[src/rtl/adc_hamming_seq_if.sv]
// Datapath launch/return bus and result handshake of the ADC Hamming sequencer.
// Handshake: a result transfers on any clock edge where out_valid && out_ready; once raised,
// out_valid and its payload (out_data/out_err/out_syn) hold steady until that edge.
interface adc_hamming_seq_if;
    logic [7:0] dp_vin;
    logic       dp_parity;
    logic       dp_start;
    logic [7:1] dp_code;
    logic [3:0] out_data;
    logic       out_valid;
    logic       out_ready;
    logic       out_err;
    logic [2:0] out_syn;

    modport master (
        output dp_vin, dp_parity, dp_start, out_data, out_valid, out_err, out_syn,
        input  dp_code, out_ready
    );

    modport slave (
        input  dp_vin, dp_parity, dp_start, out_data, out_valid, out_err, out_syn,
        output dp_code, out_ready
    );
endinterface

[src/rtl/adc_hamming_seq.sv]
// Sample scheduler for the flash-ADC + Hamming(7,4) datapath: launches a sample on each tick,
// captures the codeword DP_LAT cycles later, corrects it by syndrome and delivers the nibble.
module adc_hamming_seq #(
    parameter int SAMPLE_DIV = 16,
    parameter int DP_LAT     = 2,
    parameter int CNT_W      = 8
) (
    input  logic              clk,
    input  logic              rst,
    input  logic              enable,
    input  logic [7:0]        vin,
    input  logic              parity_type,
    adc_hamming_seq_if.master bus,
    output logic [CNT_W-1:0]  err_cnt,
    output logic [CNT_W-1:0]  ovr_cnt,
    output logic [1:0]        dbg_state
);
    typedef enum logic [1:0] {S_IDLE = 2'd0, S_WAIT = 2'd1, S_CHECK = 2'd2, S_HOLD = 2'd3} state_t;

    localparam logic [15:0] TICK_LAST = 16'(SAMPLE_DIV - 1);
    localparam logic [3:0]  WAIT_INIT = 4'(DP_LAT);

    state_t           r_state, w_next;
    logic [15:0]      r_tick_cnt;
    logic [3:0]       r_wait;
    logic [7:0]       r_dp_vin;
    logic             r_dp_parity, r_dp_start;
    logic [7:1]       r_code;
    logic [3:0]       r_out_data;
    logic             r_out_valid, r_out_err;
    logic [2:0]       r_out_syn;
    logic [CNT_W-1:0] r_err_cnt, r_ovr_cnt;
    logic             w_tick, w_launch, w_capture, w_check, w_hs, w_drop;
    logic [2:0]       w_syn;
    logic [3:0]       w_data;

    assign w_tick = enable && (r_tick_cnt == TICK_LAST);

    always_ff @(posedge clk or posedge rst) begin
        if (rst)          r_tick_cnt <= '0;
        else if (!enable) r_tick_cnt <= '0;
        else if (w_tick)  r_tick_cnt <= '0;
        else              r_tick_cnt <= r_tick_cnt + 16'd1;
    end

    always_ff @(posedge clk or posedge rst) begin
        if (rst) r_state <= S_IDLE;
        else     r_state <= w_next;
    end

    always_comb begin
        w_next = r_state;
        case (r_state)
            S_IDLE:  if (w_tick) w_next = S_WAIT;
            S_WAIT:  if (r_wait == 4'd1) w_next = S_CHECK;
            S_CHECK: w_next = S_HOLD;
            S_HOLD:  if (r_out_valid && bus.out_ready) w_next = S_IDLE;
            default: w_next = S_IDLE;
        endcase
    end

    // A tick is only honoured in IDLE; the handshake cycle of HOLD still drops it.
    always_comb begin
        w_launch  = 1'b0;
        w_capture = 1'b0;
        w_check   = 1'b0;
        w_hs      = 1'b0;
        w_drop    = w_tick && (r_state != S_IDLE);
        case (r_state)
            S_IDLE:  w_launch  = w_tick;
            S_WAIT:  w_capture = (r_wait == 4'd1);
            S_CHECK: w_check   = 1'b1;
            S_HOLD:  w_hs      = r_out_valid && bus.out_ready;
            default: ;
        endcase
    end

    assign w_syn[0] = r_code[1] ^ r_code[3] ^ r_code[5] ^ r_code[7] ^ r_dp_parity;
    assign w_syn[1] = r_code[2] ^ r_code[3] ^ r_code[6] ^ r_code[7] ^ r_dp_parity;
    assign w_syn[2] = r_code[4] ^ r_code[5] ^ r_code[6] ^ r_code[7] ^ r_dp_parity;
    assign w_data   = {r_code[7] ^ (w_syn == 3'd7), r_code[6] ^ (w_syn == 3'd6),
                       r_code[5] ^ (w_syn == 3'd5), r_code[3] ^ (w_syn == 3'd3)};

    always_ff @(posedge clk or posedge rst) begin
        if (rst) begin
            r_wait      <= '0;
            r_dp_vin    <= '0;
            r_dp_parity <= 1'b0;
            r_dp_start  <= 1'b0;
            r_code      <= '0;
            r_out_data  <= '0;
            r_out_valid <= 1'b0;
            r_out_err   <= 1'b0;
            r_out_syn   <= '0;
            r_err_cnt   <= '0;
            r_ovr_cnt   <= '0;
        end else begin
            r_dp_start <= w_launch;
            if (w_launch) begin
                r_dp_vin    <= vin;
                r_dp_parity <= parity_type;
                r_wait      <= WAIT_INIT;
            end else if (r_state == S_WAIT && r_wait != 4'd1) begin
                r_wait <= r_wait - 4'd1;
            end
            if (w_capture) r_code <= bus.dp_code;
            if (w_check) begin
                r_out_data  <= w_data;
                r_out_err   <= (w_syn != 3'd0);
                r_out_syn   <= w_syn;
                r_out_valid <= 1'b1;
            end else if (w_hs) begin
                r_out_valid <= 1'b0;
            end
            if (w_hs && r_out_err && r_err_cnt != '1) r_err_cnt <= r_err_cnt + CNT_W'(1);
            if (w_drop && r_ovr_cnt != '1)           r_ovr_cnt <= r_ovr_cnt + CNT_W'(1);
        end
    end

    assign bus.dp_vin    = r_dp_vin;
    assign bus.dp_parity = r_dp_parity;
    assign bus.dp_start  = r_dp_start;
    assign bus.out_data  = r_out_data;
    assign bus.out_valid = r_out_valid;
    assign bus.out_err   = r_out_err;
    assign bus.out_syn   = r_out_syn;
    assign err_cnt       = r_err_cnt;
    assign ovr_cnt       = r_ovr_cnt;
    assign dbg_state     = r_state;
endmodule

[src/flat_wrapper.sv]
// flat-port wrapper written by rule: the top's interface ports become plain ports
module adc_hamming_seq_flat 
#(
    parameter int SAMPLE_DIV = 16,
    parameter int DP_LAT     = 2,
    parameter int CNT_W      = 8
)
  (clk, rst, enable, vin, parity_type, err_cnt, ovr_cnt, dbg_state, bus_dp_vin, bus_dp_parity, bus_dp_start, bus_out_data, bus_out_valid, bus_out_err, bus_out_syn, bus_dp_code, bus_out_ready);
  adc_hamming_seq_if bus_i ();
  input  logic clk;
  input  logic rst;
  input  logic enable;
  input  logic [7:0] vin;
  input  logic parity_type;
  output logic [CNT_W-1:0] err_cnt;
  output logic [CNT_W-1:0] ovr_cnt;
  output logic [1:0] dbg_state;
  output wire logic [$bits(bus_i.dp_vin)-1:0] bus_dp_vin;
  output wire logic [$bits(bus_i.dp_parity)-1:0] bus_dp_parity;
  output wire logic [$bits(bus_i.dp_start)-1:0] bus_dp_start;
  output wire logic [$bits(bus_i.out_data)-1:0] bus_out_data;
  output wire logic [$bits(bus_i.out_valid)-1:0] bus_out_valid;
  output wire logic [$bits(bus_i.out_err)-1:0] bus_out_err;
  output wire logic [$bits(bus_i.out_syn)-1:0] bus_out_syn;
  input wire logic [$bits(bus_i.dp_code)-1:0] bus_dp_code;
  input wire logic [$bits(bus_i.out_ready)-1:0] bus_out_ready;
  assign bus_dp_vin = bus_i.dp_vin;
  assign bus_dp_parity = bus_i.dp_parity;
  assign bus_dp_start = bus_i.dp_start;
  assign bus_out_data = bus_i.out_data;
  assign bus_out_valid = bus_i.out_valid;
  assign bus_out_err = bus_i.out_err;
  assign bus_out_syn = bus_i.out_syn;
  assign bus_i.dp_code = bus_dp_code;
  assign bus_i.out_ready = bus_out_ready;
  adc_hamming_seq #(.SAMPLE_DIV(SAMPLE_DIV), .DP_LAT(DP_LAT), .CNT_W(CNT_W)) u_core (.clk(clk), .rst(rst), .enable(enable), .vin(vin), .parity_type(parity_type), .bus(bus_i), .err_cnt(err_cnt), .ovr_cnt(ovr_cnt), .dbg_state(dbg_state));
endmodule
[config.mk]
export PLATFORM = ihp-sg13g2
export DESIGN_NAME = adc_hamming_seq_flat
export DESIGN_NICKNAME = d
export VERILOG_FILES = /design/src/rtl/adc_hamming_seq_if.sv /design/src/rtl/adc_hamming_seq.sv /design/src/flat_wrapper.sv
export SDC_FILE = /design/constraint.sdc
export NUM_CORES = 1
export LEC_CHECK = 0
export BUFFER_PORTS_ARGS = -buffer_cell sg13g2_buf_2
export CORE_MARGIN = 18
export CORE_UTILIZATION = 50
export CTS_CLUSTER_SIZE = 6
export DETAILED_ROUTE_END_ITERATION = 10
export PLACE_DENSITY = 0.73
export RECOVER_POWER = 100
export SLEW_MARGIN = 25
export SYNTH_ARGS = -nofsm -noshare
export SYNTH_HDL_FRONTEND = slang
export SYNTH_SLANG_ARGS = --single-unit
[constraint.sdc]
create_clock -name clk -period 1.65 [get_ports clk]
set_input_delay 0.165 -clock clk [delete_from_list [all_inputs] [get_ports clk]]
set_output_delay 0.165 -clock clk [all_outputs]
set_load 0.05 [all_outputs]
======== Word level (Yosys, flattened, before mapping) ========
Cells that the tools add are included.
word-level totals
  register bits after elaboration ......... 64
  output and inout port bits .............. 37
  logic and storage cells ................. 75
cells by class
  $add $sub $neg .......................... 4
  equality and inequality tests ........... 15
  mux-type cells .......................... 14
  bitwise logic cells ..................... 16
  reduce and logical (&&, ||, !) cells .... 13
operator list
  kind                                                                count
  16-bit two-way mux                                                  2
  16-bit by 1-bit adder with 16-bit output, second input constant     1
  8-bit by 1-bit adder with 8-bit output, second input constant       2
  16-bit by 4-bit == test with 1-bit output, second input constant    1
  8-bit != test, second input constant                                2
  1-bit XOR                                                           16
  3-bit == test, second input constant                                3
  4-bit two-way mux                                                   2
  2-bit case mux with 4 select lines                                  1
  1-bit logical AND                                                   7
  1-bit two-way mux                                                   6
  2-bit two-way mux                                                   3
  2-bit by 1-bit != test with 1-bit output, second input constant     3
  2-bit nonzero test                                                  3
  2-bit == test, second input constant                                2
  4-bit by 1-bit == test with 1-bit output, second input constant     1
  4-bit by 1-bit != test with 1-bit output, second input constant     1
  4-bit by 1-bit subtractor with 4-bit output, second input constant  1
  3-bit by 2-bit == test with 1-bit output, second input constant     1
  3-bit AND reduction                                                 1
  3-bit nonzero test                                                  1
  2-bit by 1-bit == test with 1-bit output, second input constant     1
  2-bit logical NOT                                                   1

======== Depth between registers and ports, before layout ========
  depth in word-level cells ............... 6
  mapped depth ............................ 8
  depth with buffers taken out ............ 6

======== Least setup slack after synthesis ========
No wires, ideal clock.
  kind .................................... reg2reg
  start point ............................. reg u_core.r_code[6] in the netlist's numbering
  end point ............................... reg u_core.r_out_data[3], in the netlist u_core.bus.out_data[3]
  arrival time ............................ 1.249 ns
  setup slack ............................. 0.275 ns
  cell stages (with the launch flop) ...... 8
  period minus slack after synthesis ...... 1.375 ns
  path through ............................ dfrbpq_1 buf_16 xnor2_1 xnor2_1 mux2_1 a22oi_1 xor2_1 o21ai_1
on the way
  cells in the longest elaborated chain, start to end .. 5
ends and longest elaborated chain
  what                                               RTL line                                      RTL
  start: declaration                                 adc_hamming_seq.sv:28                         logic [7:1] r_code;
  start signal: assignment                           adc_hamming_seq.sv:106                        if (w_capture) r_code <= bus.dp_code;
  1-bit XOR, on equally long branches (3 in series)  adc_hamming_seq.sv:79, adc_hamming_seq.sv:80
  3-bit == test *                                    adc_hamming_seq.sv:81                         assign w_data = {r_code[7] ^ (w_syn == 3'd7), r_code[6] ^ (w_syn == 3'd6),
  1-bit XOR *                                        adc_hamming_seq.sv:81
  end signal: assignment                             adc_hamming_seq.sv:108                        r_out_data <= w_data;
  end: declaration                                   adc_hamming_seq.sv:29                         logic [3:0] r_out_data;
Mark *: on every way between the ends. The rest lies on a longest branch, timed or not.
A chain may end at the register's enable or synchronous reset.

======== Worst setup path in the final report ========
  start point ............................. reg u_core.r_tick_cnt[0]
  end point ............................... reg u_core.r_dp_vin[6], in the netlist u_core.bus.dp_vin[6]
on the way
  cells in the longest elaborated chain, start to end .. 3
ends and longest elaborated chain
  what                                       RTL line                RTL
  start: declaration                         adc_hamming_seq.sv:24   logic [15:0] r_tick_cnt;
  start signal: assignment                   adc_hamming_seq.sv:43   else r_tick_cnt <= r_tick_cnt + 16'd1;
  16-bit by 4-bit == test with 1-bit output  adc_hamming_seq.sv:37   assign w_tick = enable && (r_tick_cnt == TICK_LAST);
  1-bit logical AND                          adc_hamming_seq.sv:37
  1-bit two-way mux                          adc_hamming_seq.sv:69   case (r_state)
  end signal: assignment                     adc_hamming_seq.sv:100  r_dp_vin <= vin;
  end: declaration                           adc_hamming_seq.sv:26   logic [7:0] r_dp_vin;
Every way passes these cells.

==> flow_metrics.tcl <==
set metrics [dict create \
    p_leak_nw 345.7 \
    htree_levels 4 \
    synth_top_area_share_pct 51.26 \
    die_w_microns 146.6 \
    drive_gt1_share_pct 8.645 \
    diodes 0 \
    overflow 0 \
    nNetsFinal 450 \
    hp-class "in2reg" \
    design.die.area_sq_um 21490 \
    tapCellCount 0 \
    drc_errors 0 \
    cpPeakStageDelay_ns 0.25 \
    dp.final_hpwl_microns 8063 \
    dp_slack_ns 0.2899 \
    maxCapViolations 0 \
    reg2reg_depth 6 \
    grt_max_degree 17 \
    cp_slowest_cell "buf_1" \
    vias_per_cell 6.096 \
    synthCells 339 \
    ioPinCount 57 \
    ant_nets 0 \
    avgSynthCellArea_sq_um 18.04 \
    wirelength_microns 10510 \
    period_share_pct 87.42 \
    place_congestion 0.4886 \
    multi_input_area_sq_um 2752 \
    cts-root-buf "buf_4" \
    drv_fanout 1 \
    cp.required_ns 1.86 \
    stdcell_count 428 \
    num_rows 29 \
    hold_depth 2 \
    synth-seq-cells 64 \
    cts_buffer_depth 2 \
    worst_pin_slew_ns 0.3332 \
    seq_area_sq_um 3135 \
    worstPathArrival_ns 1.66 \
    clock_latency_ns 0.33 \
    cts_tree "done" \
    crit_chain "nand4_1, or4_1, nor2_1, and2_1, buf_1, mux2_1" \
    relSlewSlack_pct 86.71 \
    synth_nets 359 \
    violations "fanout limit" \
    ys.warnings.count 1 \
    areaGrowthSynthToFinish_pct 15.01 \
    fp.dieH_microns 146.6 \
    post_synth_num_cell_types 30 \
    drtIter0Drc 191 \
    fin_tns_setup_ns 0 \
    syn_area_sq_um 6116 \
    max_freq_mhz 693.3 \
    start_util_pct 50.76 \
    avgRoutedWirePerCell_microns 24.55 \
    hold_violations 0 \
    portBuffers 56 \
    finalSetupViolCount 0 \
    critPathLaunchType "flop" \
    track_usage_pct 7.000 \
    ys_seq_area_share_pct 51.26 \
    skew_ns 0.003677 \
    fillers 668 \
    crit_type "reg2reg" \
    rsz0062_at_grt "false" \
    coreArea_sq_um 12050 \
    clock_sinks 64 \
    drv_slew 0 \
    yosys-top-cells-area "dfrbpq_1 (51%), mux2_1 (7.4%), xnor2_1 (5.9%), nor2_1 (4.9%), xor2_1 (4.3%)" \
    vias 2609 \
    final_cell_mix "buf_1 (65), dfrbpq_1 (64), nor2_1 (41), nand3_1 (26)" \
    crit_path_end_kind "flop" \
    clkSlewWorstSetupHoldPaths_ns 0.03 \
    irDropWorstVdd_uv 6725 \
    power.density_nw_per_um2 484.7 \
    status "complete, but fails checks" \
    dr.pass1.iters 4 \
    fin_crit_ns 1.442 \
    antenna_found_initial 0 \
    grt_pass1_vias 2689 \
    grt_pass1_wl_microns 16910 \
    final_common_cell "buf_1" \
    cts_made_buffers 17 \
    synth_top_area_cell "dfrbpq_1" \
    dp_cells 406 \
    layout_setup_ws_ns 0.2076 \
    cp_max_fo 8 \
]
==> state kept, by name, indices dropped and copies added (netlist names) <==
name and flops:
u_core.dbg_state 2, u_core.bus.out_err 1, u_core.ovr_cnt 8, u_core.bus.out_data 4, u_core.err_cnt 8, u_core.r_wait 4
u_core.bus.out_valid 1, u_core.bus.dp_vin 8, u_core.r_code 7, u_core.bus.dp_parity 1, u_core.r_tick_cnt 16, u_core.bus.dp_start 1
u_core.bus.out_syn 3
==> worst max-delay path, delay by kind of cell, from the launching register on <==
kind          cells  cell delay [ns]
mux               1             0.22
simple gates      4             0.64
buf+inv           1             0.25
flops             1             0.22
==> Yosys cell counts <==
| cell | n |
|---|---|
| buf_1 | 11 |
| or2_1 | 1 |
| nor4_1 | 7 |
| buf_2 | 2 |
| mux2_1 | 25 |
| and2_1 | 12 |
| nor4_2 | 1 |
| nor2b_1 | 7 |
| o21ai_1 | 11 |
| nand4_1 | 8 |
| and4_1 | 3 |
| a221oi_1 | 3 |
| inv_1 | 7 |
| nand3b_1 | 1 |
| or4_1 | 2 |
| nor2_1 | 41 |
| a22oi_1 | 3 |
| dfrbpq_1 | 64 |
| buf_16 | 1 |
| and3_2 | 2 |
| a21oi_1 | 8 |
| nand3_1 | 26 |
| nor3_1 | 6 |
| a21o_1 | 5 |
| nor3_2 | 1 |
| xnor2_1 | 25 |
| xor2_1 | 18 |
| buf_8 | 2 |
| nand2b_1 | 11 |
| nand2_1 | 25 |
==> what timing repair did <==
| action | CTS | global route |
|---|---|---|
| gates resized for setup | 0 | 0 |
| hold buffers | 1 | 4 |
| hold endpoints to repair | 1 | 4 |
| setup buffers | 0 | 0 |
| endpoints found under the setup margin | 0 | 0 |
==> per-layer routing <==
metal	share of wire [%]	track usage, %	vias up	wire [microns]
Metal5	0	0	-	0
Metal4	1.2	0	0	123
Metal3	42	10.45	29	4394
Metal2	57	18.56	1191	5990
Metal1	-	-	1389	-
==> report_power, final <==
group | internal, mW | switching (mW) | total [mW]
Clock | 0.729 | 0.411 | 1.14
Combinational | 0.0737 | 0.0967 | 0.170
Sequential | 2.09 | 0.0134 | 2.10
==> metrics by stage <==
step	util, %	power, mW	area, sq um	hold WS (ns)
global route	58.38	3.513	7034	0.0002196
global placement	55.07	2.276	6635	0.2716
CTS	58.46	3.418	7044	0.006985
floorplan	-	2.240	6116	0.2515
finish	58.38	3.410	7034	0.02352
detailed placement	55.07	2.281	6635	0.2772
==> layout make-up <==
| cell class | instances | share of cell area (%) |
|---|---|---|
| flip-flops and latches | 64 | 44.57 |
| repair buffers | 88 | 10.19 |
| inverters | 7 | 0.5417 |
| multi-input cells | 252 | 39.13 |
| clock buffers | 17 | 5.571 |
==> path summary, 6_finish.rpt <==
| kind | startpoint | end | slack [ns] |
|---|---|---|---|
| worst max-delay path | u_core.r_tick_cnt[0] | u_core.bus.dp_vin[6] | 0.21 |
| worst min-delay path | vin[0] | u_core.bus.dp_vin[0] | 0.02 |
| worst max register to register | u_core.r_tick_cnt[0] | u_core.bus.dp_vin[6] | 0.21 |
| worst min register to register | u_core.bus.out_syn[1] | u_core.bus.out_syn[1] | 0.28 |
| max in group asynchronous | rst | u_core.bus.dp_vin[3] | 0.96 |
| min in group asynchronous | rst | u_core.r_tick_cnt[3] | 0.16 |
==> cells by family after synthesis <==
logic type,count (synthesis),synth area share [%]
and+or+nand+nor,154,22.28
AOI/OAI and AO/OA,30,5.101
buffers and inverters,23,3.738
DFF,64,51.26
muxes,25,7.416
xor gates and xnor gates,43,10.20
Power figures use the tool's default switching activity.
